**src/rtl/johnson_cntr_param.sv**
```systemverilog
// Parametrised N-bit Johnson counter with up/down stepping, index load,
// binary/one-hot decode, registered wrap pulse and illegal-state recovery.
module johnson_cntr_param #(
  parameter int N = 4,
  parameter int RESET_IDX = 0,
  localparam int IW = $clog2(2*N)
) (
  input  logic          clk,
  input  logic          rstn,
  input  logic          en,
  input  logic          dir,
  input  logic          load,
  input  logic [IW-1:0] load_idx,
  output logic [N-1:0]  state,
  output logic [IW-1:0] idx,
  output logic [2*N-1:0] dec,
  output logic          wrap,
  output logic          err
);

  // Index k fills the top k bits with ones; past N the ones drain from the top.
  function automatic logic [N-1:0] code_f(input int k);
    logic [N-1:0] c;
    c = '0;
    for (int i = 0; i < N; i++) begin
      if (k <= N) begin
        c[N-1-i] = (i < k);
      end else begin
        c[N-1-i] = (i >= k - N);
      end
    end
    return c;
  endfunction

  function automatic logic legal_f(input logic [N-1:0] s);
    int t;
    t = 0;
    for (int i = 0; i < N-1; i++) begin
      if (s[i] != s[i+1]) begin
        t++;
      end else begin
        t = t;
      end
    end
    return (t <= 1);
  endfunction

  // Valid only for legal codes: leading one means filling, leading zero means draining.
  function automatic logic [IW-1:0] index_f(input logic [N-1:0] s);
    int ones;
    ones = 0;
    for (int i = 0; i < N; i++) begin
      if (s[i]) begin
        ones++;
      end else begin
        ones = ones;
      end
    end
    if (s[N-1]) begin
      return IW'(ones);
    end else if (ones == 0) begin
      return '0;
    end else begin
      return IW'(2*N - ones);
    end
  endfunction

  localparam logic [N-1:0] RESET_CODE = code_f(RESET_IDX);

  logic [N-1:0]   state_r;
  logic           wrap_r;
  logic           err_r;
  logic [N-1:0]   state_nxt_s;
  logic           wrap_nxt_s;
  logic           err_nxt_s;
  logic           legal_s;
  logic           ld_ok_s;
  logic [IW-1:0]  idx_s;
  logic [2*N-1:0] dec_s;

  // Decode of the current state; illegal states report index 0 with no decode bit.
  always_comb begin
    legal_s = legal_f(state_r);
    idx_s   = '0;
    dec_s   = '0;
    if (legal_s) begin
      idx_s        = index_f(state_r);
      dec_s[idx_s] = 1'b1;
    end else begin
      idx_s = '0;
      dec_s = '0;
    end
  end

  // Next-state selection: load, then recovery, then step, then hold.
  always_comb begin
    state_nxt_s = state_r;
    wrap_nxt_s  = 1'b0;
    err_nxt_s   = err_r;
    ld_ok_s     = (int'(load_idx) < 2*N);
    if (load) begin
      if (ld_ok_s) begin
        state_nxt_s = code_f(int'(load_idx));
        err_nxt_s   = 1'b0;
      end else begin
        state_nxt_s = code_f(0);
        err_nxt_s   = 1'b1;
      end
    end else if (!legal_s) begin
      state_nxt_s = code_f(0);
      err_nxt_s   = 1'b1;
    end else if (en) begin
      if (dir) begin
        state_nxt_s = {~state_r[0], state_r[N-1:1]};
        wrap_nxt_s  = (idx_s == IW'(2*N-1));
      end else begin
        state_nxt_s = {state_r[N-2:0], ~state_r[N-1]};
        wrap_nxt_s  = (idx_s == IW'(0));
      end
    end else begin
      state_nxt_s = state_r;
      wrap_nxt_s  = 1'b0;
    end
  end

  // State, wrap and error registers.
  always_ff @(posedge clk or negedge rstn) begin
    if (!rstn) begin
      state_r <= RESET_CODE;
      wrap_r  <= 1'b0;
      err_r   <= 1'b0;
    end else begin
      state_r <= state_nxt_s;
      wrap_r  <= wrap_nxt_s;
      err_r   <= err_nxt_s;
    end
  end

  assign state = state_r;
  assign idx   = idx_s;
  assign dec   = dec_s;
  assign wrap  = wrap_r;
  assign err   = err_r;

endmodule

```
**config.mk**
```make
export PLATFORM = ihp-sg13g2
export DESIGN_NAME = johnson_cntr_param
export DESIGN_NICKNAME = d
export VERILOG_FILES = /design/src/rtl/johnson_cntr_param.sv
export SDC_FILE = /design/constraint.sdc
export NUM_CORES = 1
export LEC_CHECK = 0
export BUFFER_PORTS_ARGS = -buffer_cell sg13g2_buf_2
export CAP_MARGIN = 20
export CORE_AREA = 35 35 98 101
export CTS_CLUSTER_DIAMETER = 60
export DETAILED_ROUTE_END_ITERATION = 6
export DIE_AREA = 0 0 133 136
export PLACE_DENSITY = 0.52
export SLEW_MARGIN = 10
export SYNTH_ARGS = -nofsm -noshare
export SYNTH_HDL_FRONTEND = slang
export SYNTH_SLANG_ARGS = --single-unit
```
**constraint.sdc**
```tcl
create_clock -name clk -period 0.9 [get_ports clk]
set_clock_uncertainty 0.15 [all_clocks]
set_input_delay 0.045 -clock clk [delete_from_list [all_inputs] [get_ports clk]]
set_output_delay 0.045 -clock clk [all_outputs]
set_load 0.01 [all_outputs]
```
After elaboration in Yosys (flattened, before gate mapping)
Cells that the tools add are included.

Flip-flop bits (word level): 6. Bits in latches: 0. Memory bits (writable): 0. ROM bits: 0. Input bits: 8. Logic and storage cells: 65. Memories kept: 0.

Add/sub/neg operators: 7. Multipliers: 0. Div/mod/pow operators: 0. $lt $le $gt $ge: 12. Equality and inequality tests: 6. Shift-type cells: 0. Multiplexer cells: 32. Bitwise logic cells: 2. Reduce and logical (&&, ||, !) cells: 3.

Operators by type and width (number): $mux W32 (9); $add A32 B2 Y32 const B (5); $le A32 B2 Y1 const B (1); $logic_not A32 Y1 (1); $mux W4 (4); $mux W1 (13); $mux W3 (4); $ge A3 B4 Y1 const A (2); $mux W8 (1); $lt A1 B3 Y1 const A (2); $lt A2 B3 Y1 const A (2); $ge A1 B4 Y1 const A (1); $ge A2 B4 Y1 const A (1); $lt A3 B4 Y1 const B (1); $sub A3 B3 Y4 const B (1); $demux W1 S3 (1); $eq A3 B3 Y1 const B (1); $ge A3 B1 Y1 const B (1); $le A3 B3 Y1 const B (1); $logic_not A3 Y1 (1); $ne A1 B1 Y1 (3); $ne A3 B3 Y1 const B (1); $sub A1 B3 Y3 const A (1); $ne A2 B2 Y1 const B (1); 2 further kinds (3).

Longest topological paths before layout
Gate-level depths: netlist (run 1).

Depth after elaboration: 27. Depth in mapped cells: 5. Depth with buffers taken out: 4.

Worst setup path after synthesis (run 1)
No wires, ideal clock.

Path type: flip-flop to flip-flop. Start point: reg state_r[0] (netlist: state[0]). End point: reg wrap_r (netlist: wrap). Arrival: 0.719 ns. Required time: 0.617 ns. Setup slack: -0.102 ns. Cell stages (with the launch flop): 6. Buffers on the path: 1. Period minus slack after synthesis: 1.002 ns. Path through: dfrbpq_1 buf_4 nand2b_1 nor2_2 a22oi_1 nor3_1.

Longest elaborated chain between the ends: 21. Elaborated cells on any way between the ends: 30. Those cells by class: 6 x add/sub; 1 x order compare; 2 x eq/ne; 19 x mux; 2 x reduce/logical.

Ends and longest elaborated chain: start, declared (line 70) `logic [N-1:0] state_r;`; start signal, assigned (line 133) `state_r <= state_nxt_s;`; $mux W1 (line 53) `if (s[i]) begin`; $mux W32 (line 86) `if (legal_s) begin`; $add A32 B2 Y32 (line 54) `ones++;`; $mux W32 (line 53); $mux W32 (line 86); $add A32 B2 Y32 (line 54); $mux W32 (line 53); $mux W32 (line 86); (+5 left out); $mux W3 (line 59) `if (s[N-1]) begin`; $mux W3 (2 in series) (line 86); $eq A3 B3 Y1 or $logic_not A3 Y1 (tied branches) (line 115, 118); $mux W1 (line 113) `if (dir) begin`; $mux W1 (line 112) `end else if (en) begin`; $mux W1 (*) (line 109) `end else if (!legal_s) begin`; $mux W1 (*) (line 101) `if (load) begin`; named net wrap_nxt_s (line 74) `logic wrap_nxt_s;`; end signal, assigned (line 134) `wrap_r <= wrap_nxt_s;`; end, declared (line 71) `logic wrap_r;`.

The timed path passes the listed nets; every way through them passes the cells marked *. The select of a mux whose other input is x is not followed. A chain may end at the register's enable or synchronous reset.

Worst setup path in the final report (run 1)
Start point: reg state_r[1] (netlist: state[1]). End point: out idx[0].

Longest elaborated chain between the ends: 13. Elaborated cells on any way between the ends: 22. Those cells by class: 5 x add/sub; 1 x order compare; 2 x eq/ne; 13 x mux; 1 x reduce/logical.

Ends and longest elaborated chain: $mux W32 (line 53); $mux W32 (line 86); $add A32 B2 Y32 (line 54); $mux W32 (line 53); $mux W32 (line 86); $add A32 B2 Y32 (line 54); $mux W32 (line 53); $mux W32 (line 86); $sub A1 B3 Y3 or $logic_not A32 Y1 (tied branches) (line 64, 61); $mux W3 (line 61) `end else if (ones == 0) begin`; $mux W3 (line 59); $mux W3 (line 86); $mux W3 (*) (line 86); end, declared (line 15) `output logic [IW-1:0] idx,`.

Mark *: on every way between the ends. The rest lies on a longest branch, timed or not. The select of a mux whose other input is x is not followed.

==> impl_summary.txt, run 1 <==
----------------------------------------------------
[Critical path]
  Crit path top cell by count ... sg13g2_buf_2
  Crit path capture type ... output port
  Chain of cells forming the critical path ... buf_2, or2_1, buf_2, a22oi_1, buf_2
  Category of the critical setup timing path ... flop to output port
  Critical path launch point type ... flop
  Top fanout value on the critical path ... 4
  Family of cells with the greatest summed delay on the critical path ... buffers and inverters
  CP Data Required Time ... ~0.70 ns
  Worst Path Arrival ... about 0.85 ns
  Largest stage delay on the critical path ... between 0.15 and 0.2 ns
  Buffer and inverter count on the worst path ... 3
  Highest-delay cell along the critical path ... sg13g2_dfrbpq_2

[Floorplanning]
  Row count ... 16
  Initial core utilization ... a little over a quarter
  Well-Tap Cells ... 0
  Die Ht ... roughly 140 um
  I/O pin count ... 25
  Total die area ... approximately 18,000 um^2
  Core Footprint ... around 3800 um^2
  Die X ... approximately 130 um

[Detailed routing]
  Average wire per cell in the routed design ... ~23 um
  Iter 0 DRT Violations ... 25
  Wire length on Metal3 ... approximately 1.2 mm
  Metal4 WL post-DR ... 31 um
  Post-route antenna net violation count ... 0
  WL final ... ~3.1 mm
  Total via count after detailed routing ... between 600 and 700
  Metal2 layer wirelength in the final routing ... roughly 1.9 mm
  Remaining design rule violation count ... 0
  Router iterations before antenna repair ... 4
  DR top layer ... Metal4
  Vias per inst ... approximately 5.0

[GRT]
  Number of antenna violations at the first check in global routing ... 0
  First-pass GRT wire length ... around 4.7 mm
  Number of global-route vias before repair ... 707
  Aggregate global-route resource usage ... ~2.4%
  Largest net degree at the start of global routing ... 9
  Sum of overflow across all layers after global routing ... 0

[Final layout]
  Filler cell count in the final layout ... around 260
  Non-Filler Instances ... 136
  Post-layout nets ... roughly 150
  Synth-to-layout area growth ... 57.9%
  Most common library cell in the layout ignoring fill and taps ... sg13g2_buf_2
  Antenna diode count ... 0
  Fraction of final layout cells with drive strength greater than 1 ... a little over two fifths
  Commonest non-fill, non-tap cells in the layout ... 36 x sg13g2_buf_2, 22 x sg13g2_buf_1, 11 x sg13g2_o21ai_1

[Timing]
  Final setup violation count ... 17
  Fmax ... 958 MHz
  Rel. slew slack ... between 90 and 100%
  Final Cycle Share ... 116%
  Final worst-path setup slack ... -0.144 ns
  Final critical path time including I/O delays and setup ... between 1 and 1.5 ns
  Final hold viol count ... 0
  RSZ-0062 raised after global routing ... true
  Transition time of the tightest slew-check pin ... roughly 0.12 ns
  Worst hold-check slack ... slightly below 0.005 ns
  Final max-slew violation count ... 0
  Post-route setup TNS ... -1.54 ns
  Pins over their fanout limit ... 0

[Synth]
  Synthesized instance count ... 77
  Yosys cell types ... 22
  Share of the synthesized area in the top cell type ... between 20% and 30%
  Sequential element share of the synthesized area ... roughly 29%
  Post-synthesis share of cell area spent on xor and xnor gates ... under 10%
  Number of storage elements in the synthesis netlist ... 6
  Synthesized net count ... 85
  Synth warnings ... 1
  Main combinational cell family by area after synthesis ... simple AND/OR/NAND/NOR gates
  Simple logic cell fraction of the synthesized area ... 38.0%
  Multiplexer share of the synthesized area ... under 10%
  Biggest area contributors in the synthesized netlist ... sg13g2_dfrbpq_1 29%, sg13g2_o21ai_1 9.8%, sg13g2_nor2_1 5.7%
  Compound-gate portion of the synthesized area ... ~16%
  Mean instance size in the synthesized netlist ... approximately 13 um^2
  Cell type contributing the most total cell area after synthesis ... sg13g2_dfrbpq_1
  Summed instance area of the synthesized netlist ... just over 1000 um^2

[Clock network]
  CTS Sinks ... 6
  Reg clk slew, reported paths ... roughly 0.04 ns
  Clock tree root driver cell ... sg13g2_buf_2
  H-tree lvl count ... 1
  CTS tree ... done
  Clock Latency Late Sink ... 0.15 ns
  Worst-case clock buffer depth ... 2
  Number of clock buffers inserted by TritonCTS ... 3

[Placed design]
  Cell count after placement ... 121
  Post-placement setup slack ... -0.0995 ns
  Final HPWL DP ... around 2.6 mm
  Port-buffer cells ... 24
  Routability congestion estimate ... roughly 0.48

[Min path]
  Worst min-delay path category ... input port to flop

[Power and ir drop]
  Maximum ir drop on the vdd rail ... about 4 mV
  Final Total Pwr ... 1.52 mW
  Pwr dens ... 949 nW/um^2
  Leakage power figure ... 145 nW

[Status]
  Status ... finished, violations left
  Violations in the final reports ... setup timing

[Flow run]
  Max Cap Viol ... 0

----------------------------------------------------
## cells in the mapped netlist
| library cell | n |
|---|---|
| sg13g2_o21ai_1 | 11 |
| sg13g2_nor2_1 | 8 |
| sg13g2_nand2_1 | 7 |
| sg13g2_dfrbpq_1 | 6 |
| sg13g2_nor2b_1 | 5 |
| sg13g2_nand2b_1 | 4 |
| sg13g2_or4_1 | 4 |
| sg13g2_a21oi_1 | 3 |
| sg13g2_a22oi_1 | 3 |
| sg13g2_and2_1 | 3 |
| sg13g2_mux2_1 | 3 |
| sg13g2_nor2b_2 | 3 |
| sg13g2_buf_1 | 2 |
| sg13g2_buf_4 | 2 |
| sg13g2_inv_1 | 2 |
| sg13g2_nand3b_1 | 2 |
| sg13g2_nor3_1 | 2 |
| sg13g2_or2_1 | 2 |
| sg13g2_xnor2_1 | 2 |
| sg13g2_buf_8 | 1 |
| sg13g2_nor2_2 | 1 |
| sg13g2_xor2_1 | 1 |
## where the power goes
group	total (mW)	internal, mW	switching, mW
clock	0.143	0.0779	0.0647
sequential	0.506	0.459	0.0472
combinational	0.874	0.476	0.399
## state kept, by name, indices dropped and copies added, names as in the netlist
register and cells:
state 4, err 1, wrap 1
## cell families after synthesis
kind of cell / after synthesis
flops: 6
compound gates: 17
simple gates: 41
xor+xnor: 3
buf+inv: 7
mux: 3
## final cells by class
class / count / area (um^2) / share of cell area [%]
clock buffers: 4 / 34.5 / 2.15
inverters: 2 / 10.9 / 0.679
multi-input cells: 64 / 693 / 43.2
flip-flops and latches: 6 / 301 / 18.8
repair buffers: 60 / 564 / 35.2
## metrics by stage
| step | utilization [%] | area (um^2) |
|---|---|---|
| after floorplan | - | 1040 |
| after global placement | 35.7 | 1360 |
| after detailed placement | 35.7 | 1360 |
| after CTS | 41.2 | 1570 |
| after global routing | 42.2 | 1600 |
| final | 42.2 | 1600 |
## what timing repair did
action | 4_1_cts | 5_1_grt
setup endpoints to repair | 17 | 17
setup buffers | 6 | 1
hold endpoints to repair | 12 | 0
hold buffers | 4 | 0
pin swaps | 5 | 5
resized for setup | 11 | 10
## final timing paths
check / from / end / slack, ns / cells past startpoint
min: load_idx[0] / state[3]$_DFFE_PN0P_ / 0.005 / 5
min in group asynchronous: rstn / state[0]$_DFFE_PN0P_ / 0.34 / 2
max in group asynchronous: rstn / wrap$_DFF_PN0_ / 0.24 / 2
max: state[1]$_DFFE_PN0P_ / idx[0] / -0.14 / 5
max reg2reg: state[1]$_DFFE_PN0P_ / state[2]$_DFFE_PN0P_ / -0.14 / 6
min reg2reg: err$_DFFE_PN0P_ / err$_DFFE_PN0P_ / 0.16 / 2
## layer usage
layer,GRT usage [%],vias to the layer above
Metal4,0,0
Metal5,0,-
Metal3,3.54,8
Metal2,6.21,284
Metal1,-,383
## worst register-to-register path, delay by kind of cell (launching register included)
| kind | cells | stage delay, ns |
|---|---|---|
| buf+inv | 2 | 0.17 |
| compound gates | 2 | 0.14 |
| simple gates | 2 | 0.27 |
| flops | 1 | 0.19 |
(Power assumes the default switching activity.)
==> run 2: changes to the inputs <==
- CTS_CLUSTER_SIZE: unset -> 6
- SKIP_LAST_GASP: unset -> 1
==> run 2 against run 1 <==
  * The run still ends with setup timing unresolved
  * Wire length is essentially flat
  * Maximum frequency grew 0.18%
  * Global-route usage is the same
  * Final cell count is the same
  * First-iteration DRC count grew 16%
  * Total power shrank 0.42%
  * Design area shrank 0.34%
  * Clock-buffer cell count is the same
  * Worst hold slack is essentially flat
  * Clock power is essentially flat
  * Sequential share of layout area grew 0.064 points
  * Critical endpoint unchanged
  * Largest cell class unchanged
  * Highest routed layer unchanged
==> impl_summary.txt, run 2 (same netlist as run 1, synthesis figures left out) <==
----------------------------------------------------
[Detailed routing]
  Iter 0 DRT Violations ... 29 (+16%)
  Metal4 WL post-DR ... 32 um (+3.2%)
  Post-route antenna net violation count ... 0 (unchanged)
  Metal2 layer wirelength in the final routing ... 1.88 mm (-0.53%)
  WL final ... 3.14 mm (about the same)
  Vias per inst ... 4.99 (+0.59%)
  Router iterations before antenna repair ... 4 (unchanged)
  Remaining design rule violation count ... 0 (unchanged)
  Average wire per cell in the routed design ... 23.1 um (about the same)
  Wire length on Metal3 ... 1.22 mm (+0.66%)
  Total via count after detailed routing ... 679 (+0.59%)

[Clock network]
  Clock tree root driver cell ... sg13g2_buf_2
  Reg clk slew, reported paths ... 0.04 ns (about the same)
  Clock Latency Late Sink ... 0.15 ns (about the same)
  H-tree lvl count ... 1 (unchanged)
  CTS Sinks ... 6 (unchanged)
  Number of clock buffers inserted by TritonCTS ... 3 (unchanged)
  CTS tree ... done
  Worst-case clock buffer depth ... 2 (unchanged)

[Final layout]
  Final Core Density ... 42.0% (-0.14 points)
  Filler cell count in the final layout ... 255 (unchanged)
  Most common library cell in the layout ignoring fill and taps ... sg13g2_buf_2
  Antenna diode count ... 0 (unchanged)
  Number of flip-flops under the largest register name ... 4 (unchanged)
  Commonest non-fill, non-tap cells in the layout ... 35 x sg13g2_buf_2, 23 x sg13g2_buf_1, 11 x sg13g2_o21ai_1
  Area taken by multi-input logic gates ... 689 um^2 (-0.52%)
  Area taken by flip-flops and latches ... 301 um^2 (unchanged)
  Post-layout nets ... 145 (unchanged)
  Synth-to-layout area growth ... 57.3%
  Fraction of final layout cells with drive strength greater than 1 ... 40.4% (-1.5 points)
  Non-Filler Instances ... 136 (unchanged)

[Timing]
  Pins over their fanout limit ... 0 (unchanged)
  Transition time of the tightest slew-check pin ... 0.119 ns (-0.00414 ns)
  RSZ-0062 raised after global routing ... true
  Final setup violation count ... 17 (unchanged)
  Final Cycle Share ... 116% (-0.21 points)
  Final critical path time including I/O delays and setup ... 1.04 ns (-0.00192 ns)
  Final max-slew violation count ... 0 (unchanged)
  Final hold viol count ... 0 (unchanged)
  Final worst-path setup slack ... -0.142 ns (+0.00192 ns)
  Post-route setup TNS ... -1.54 ns (-0.00103 ns)
  Rel. slew slack ... 95.2% (+0.17 points)
  Fmax ... 960 MHz (+0.18%)

[Critical path]
  Top fanout value on the critical path ... 4 (unchanged)
  Crit path capture type ... output port
  Chain of cells forming the critical path ... buf_2, or2_1, buf_2, a22oi_1, buf_2
  CP Data Required Time ... 0.70 ns (about the same)
  Largest stage delay on the critical path ... 0.19 ns (about the same)
  Critical path launch point type ... flop
  Buffer and inverter count on the worst path ... 3 (unchanged)
  Highest-delay cell along the critical path ... sg13g2_dfrbpq_2
  Worst Path Arrival ... 0.85 ns (about the same)
  Crit path top cell by count ... sg13g2_buf_2
  Family of cells with the greatest summed delay on the critical path ... buffers and inverters
  Category of the critical setup timing path ... flop to output port

[Floorplanning]
  Die Ht ... 136 um (unchanged)
  I/O pin count ... 25 (unchanged)
  Initial core utilization ... 26.7% (unchanged)
  Die X ... 133 um (unchanged)
  Total die area ... 18,100 um^2 (unchanged)
  Core Footprint ... 3800 um^2 (unchanged)
  Well-Tap Cells ... 0 (unchanged)
  Row count ... 16 (unchanged)

[GRT]
  First-pass GRT wire length ... 4.67 mm (unchanged)
  Aggregate global-route resource usage ... 2.36% (unchanged)
  Largest net degree at the start of global routing ... 9 (unchanged)
  Number of global-route vias before repair ... 707 (unchanged)
  Sum of overflow across all layers after global routing ... 0 (unchanged)
  Number of antenna violations at the first check in global routing ... 0 (unchanged)

[Placed design]
  Final HPWL DP ... 2.57 mm (unchanged)
  Cell count after placement ... 121 (unchanged)
  Routability congestion estimate ... 0.480 (unchanged)
  Port-buffer cells ... 24 (unchanged)

[Power and ir drop]
  Pwr dens ... 949 nW/um^2 (about the same)
  Final Total Pwr ... 1.52 mW (-0.42%)
  Leakage power figure ... 145 nW (+0.17%)
  Maximum ir drop on the vdd rail ... 4.02 mV (+0.22%)

[Min path]
  Worst min-delay path category ... input port to flop

[Flow run]
  Max Cap Viol ... 0 (unchanged)

[Status]
  Status ... finished, violations left
  Violations in the final reports ... setup timing

----------------------------------------------------
## run 2: changes by cell type in the layout (fill, tap and decap cells not counted)
cell           delta
sg13g2_buf_1      +1
sg13g2_buf_2      -1
sg13g2_nor2_1     +1
sg13g2_nor2_2     -1
## run 2: final cells by class
cell class,count,area share (%)
flip-flops and latches,6,18.8
multi-input cells,64,43.1
repair buffers,60,35.2
inverters,2,0.681
clock buffers,4,2.16
## run 2: timing repair
| item | in CTS | in global routing |
|---|---|---|
| setup buffers | 6 | 1 |
| resized for setup | 11 | 8 |
| hold buffers | 4 | 0 |
| setup endpoints to repair | 17 | 17 |
| cloned | 0 | 0 |
| endpoints found under the hold margin | 12 | 0 |
| pin swaps | 5 | 5 |
## run 2: worst min-delay path: stages
cell and delay, ns:
sg13g2_buf_2 0.06, sg13g2_nor2_1 0.04, sg13g2_xnor2_1 0.05, sg13g2_nand2_1 0.04, sg13g2_o21ai_1 0.04
## run 2: final timing paths
kind,to,startpoint,slack [ns],depth (start not counted)
min,state[3]$_DFFE_PN0P_,load_idx[0],0.004,5
min in group asynchronous,state[0]$_DFFE_PN0P_,rstn,0.34,2
min reg2reg,err$_DFFE_PN0P_,err$_DFFE_PN0P_,0.16,2
max,idx[0],state[1]$_DFFE_PN0P_,-0.14,5
max reg2reg,state[2]$_DFFE_PN0P_,state[1]$_DFFE_PN0P_,-0.14,6
max in group asynchronous,wrap$_DFF_PN0_,rstn,0.24,2
## run 2: power breakdown
| group | internal (mW) | total [mW] | switching, mW |
|---|---|---|---|
| logic | 0.473 | 0.867 | 0.395 |
| registers | 0.459 | 0.506 | 0.0476 |
| clock network | 0.0779 | 0.143 | 0.0649 |
| total | 1.01 | 1.52 | 0.507 |
## run 2: metrics by stage
stage	setup WS (ns)	hold slack [ns]	area (um^2)
2_1_floorplan	-0.0506	-0.0523	1040
5_1_grt	-0.193	0.0107	1600
3_5_place_dp	-0.0995	0.0769	1360
4_1_cts	-0.140	0.00493	1570
3_3_place_gp	-0.0795	0.0706	1360
6_report	-0.142	0.00437	1600
## run 2: routing by layer
| metal | share of wire [%] | track usage (%) |
|---|---|---|
| Metal5 | 0 | 0 |
| Metal4 | 1.0 | 0 |
| Metal3 | 39 | 3.54 |
| Metal2 | 60 | 6.21 |
==> run 3: changes to the inputs <==
- CELL_PAD_IN_SITES_DETAIL_PLACEMENT: unset -> 2
- CELL_PAD_IN_SITES_GLOBAL_PLACEMENT: unset -> 2
- CORE_AREA: 35 35 98 101 -> unset
- CORE_MARGIN: unset -> 35
- CORE_UTILIZATION: unset -> 26
- DIE_AREA: 0 0 133 136 -> unset
- PLACE_DENSITY: 0.52 -> 0.77
==> run 3 against run 2 <==
  * The flow still finishes with violations (setup timing)
  * Wire length increased by 36%
  * Core utilization grew 5.7 points
  * Via count up 17%
  * First-iteration DRC count decreased by 45%
  * Total power increased by 11%
  * Clock-buffer cell count stayed put
  * Largest cell class unchanged
  * Worst hold slack improved by 0.011 ns
  * Maximum frequency decreased by 2.9%
  * Sequential power grew 4%
  * Setup slack worse by 0.031 ns
  * Register-to-register slack worse by 0.03 ns
==> impl_summary.txt, run 3 (same netlist as run 1, synthesis figures left out) <==
----------------------------------------------------
[Final layout]
  Non-Filler Instances ... 140 (+2.9%)
  Commonest non-fill, non-tap cells in the layout ... 38 x sg13g2_buf_2, 22 x sg13g2_buf_1, 11 x sg13g2_o21ai_1
  Antenna diode count ... 0 (unchanged)
  Filler cell count in the final layout ... 251 (-1.6%)
  Post-layout nets ... 149 (+2.8%)
  Number of flip-flops under the largest register name ... 4 (unchanged)
  Fraction of final layout cells with drive strength greater than 1 ... 46.4% (+6.0 points)
  Area taken by multi-input logic gates ... 704 um^2 (+2.1%)
  Area taken by flip-flops and latches ... 301 um^2 (unchanged)
  Final Instance Area ... 1690 um^2 (+5.6%)
  Synth-to-layout area growth ... 66.1%
  Most common library cell in the layout ignoring fill and taps ... sg13g2_buf_2

[Timing]
  Final Cycle Share ... 119% (+3.5 points)
  Worst hold-check slack ... 0.0152 ns (+0.0108 ns)
  RSZ-0062 raised after global routing ... true
  Transition time of the tightest slew-check pin ... 0.155 ns (+0.0353 ns)
  Final worst-path setup slack ... -0.174 ns (-0.0314 ns)
  Final hold viol count ... 0 (unchanged)
  Pins over their fanout limit ... 0 (unchanged)
  Rel. slew slack ... 93.8% (-1.4 points)
  Final critical path time including I/O delays and setup ... 1.07 ns (+0.0314 ns)
  Fmax ... 932 MHz (-2.9%)
  Final max-slew violation count ... 0 (unchanged)
  Final setup violation count ... 17 (unchanged)

[Detailed routing]
  Router iterations before antenna repair ... 4 (unchanged)
  Iter 0 DRT Violations ... 16 (-45%)
  Total via count after detailed routing ... 796 (+17%)
  Average wire per cell in the routed design ... 30.5 um (+32%)
  Vias per inst ... 5.69 (+14%)
  Post-route antenna net violation count ... 0 (unchanged)
  WL final ... 4.27 mm (+36%)
  Remaining design rule violation count ... 0 (unchanged)

[Status]
  Status ... finished, violations left
  Violations in the final reports ... setup timing

[Clock network]
  Number of clock buffers inserted by TritonCTS ... 3 (unchanged)
  Clock tree root driver cell ... sg13g2_buf_2
  H-tree lvl count ... 1 (unchanged)
  CTS tree ... done
  CTS Sinks ... 6 (unchanged)
  Worst-case clock buffer depth ... 2 (unchanged)
  Clock Latency Late Sink ... 0.15 ns (about the same)
  Reg clk slew, reported paths ... 0.04 ns (about the same)

[Critical path]
  Category of the critical setup timing path ... flop to flop
  Family of cells with the greatest summed delay on the critical path ... simple AND/OR/NAND/NOR gates
  CP Data Required Time ... 0.78 ns (+0.08 ns)
  Critical path launch point type ... flop
  Worst Path Arrival ... 0.95 ns (+0.10 ns)
  Top fanout value on the critical path ... 6 (+2)
  Largest stage delay on the critical path ... 0.22 ns (+0.03 ns)
  Chain of cells forming the critical path ... buf_2, nor2b_2, buf_2, or4_1, o21ai_1, o21ai_1
  Buffer and inverter count on the worst path ... 2 (-1)
  Crit path capture type ... flop
  Highest-delay cell along the critical path ... sg13g2_dfrbpq_2

[Floorplanning]
  Core Footprint ... 3540 um^2 (-7.0%)
  I/O pin count ... 25 (unchanged)
  Die X ... 133 um (-0.36%)
  Die Ht ... 133 um (-2.6%)
  Row count ... 15 (-1)
  Well-Tap Cells ... 0 (unchanged)
  Total die area ... 17,600 um^2 (-2.9%)
  Initial core utilization ... 28.7% (+2.0 points)

[Placed design]
  Port-buffer cells ... 24 (unchanged)
  Placement-stage cell area ... 1370 um^2 (+0.93%)
  Final HPWL DP ... 2.96 mm (+15%)
  Routability congestion estimate ... 0.457 (-4.8%)
  Cell count after placement ... 123 (+1.7%)
  Post-placement setup slack ... -0.130 ns (-0.0304 ns)

[Power and ir drop]
  Pwr dens ... 998 nW/um^2 (+5.2%)
  Maximum ir drop on the vdd rail ... 5.26 mV (+31%)
  Final Total Pwr ... 1.68 mW (+11%)
  Leakage power figure ... 123 nW (-15%)

[GRT]
  First-pass GRT wire length ... 6.15 mm (+32%)
  Aggregate global-route resource usage ... 3.09% (+0.73 points)
  Number of global-route vias before repair ... 819 (+16%)
  Largest net degree at the start of global routing ... 9 (unchanged)
  Number of antenna violations at the first check in global routing ... 0 (unchanged)
  Sum of overflow across all layers after global routing ... 0 (unchanged)

[Min path]
  Worst min-delay path category ... input port to flop

[Flow run]
  Max Cap Viol ... 0 (unchanged)

----------------------------------------------------
-- run 3: cell types whose count changed in the layout (fill, tap and decap cells not counted), sizes merged --
cell | previous run | this run
buf | 60 | 65
dlygate4sd3 | 4 | 3
-- run 3: worst paths after layout --
path | cells past startpoint | end | slack [ns] | from
max | 6 | state[2]$_DFFE_PN0P_ | -0.17 | state[1]$_DFFE_PN0P_
min | 4 | state[2]$_DFFE_PN0P_ | 0.02 | load_idx[1]
max reg2reg | 6 | state[2]$_DFFE_PN0P_ | -0.17 | state[1]$_DFFE_PN0P_
min reg2reg | 2 | err$_DFFE_PN0P_ | 0.16 | err$_DFFE_PN0P_
max in group asynchronous | 2 | state[3]$_DFFE_PN0P_ | 0.23 | rstn
min in group asynchronous | 2 | state[0]$_DFFE_PN0P_ | 0.35 | rstn
-- run 3: per-layer routing --
metal / GRT usage, % / wire, um
Metal2: 8.73 / 2670
Metal3: 4.13 / 1590
Metal4: 0 / 8
Metal5: 0 / 0
-- run 3: what timing repair did --
action	in CTS	in global routing
setup buffers	4	6
resized for setup	17	17
pin swaps	10	9
hold buffers	3	0
cloned	0	0
setup endpoints to repair	17	17
endpoints found under the hold margin	8	0
-- run 3: worst register-to-register path: stages, from the launching register on --
cell	delay [ns]
sg13g2_dfrbpq_2	0.22
sg13g2_buf_2	0.09
sg13g2_nor2b_2	0.09
sg13g2_buf_2	0.08
sg13g2_or4_1	0.18
sg13g2_o21ai_1	0.06
sg13g2_o21ai_1	0.08
-- run 3: cell type report --
type / count / share of cell area [%]
clock buffer: 4 / 2.04
inverter: 2 / 0.645
multi-input combinational: 64 / 41.7
sequential: 6 / 17.8
timing repair buffer: 64 / 37.7
-- run 3: power breakdown --
part	switching, mW	internal, mW
Sequential	0.0652	0.459
Combinational	0.476	0.544
Clock	0.0619	0.0778
Total	0.603	1.08
-- run 3: per-stage QoR --
stage | utilization [%] | setup TNS, ns
final | 47.7 | -2.10
after global routing | 47.7 | -3.08
after CTS | 44.3 | -1.69
after detailed placement | 38.8 | -0.632
after global placement | 38.8 | -0.339
after floorplan | - | -0.249
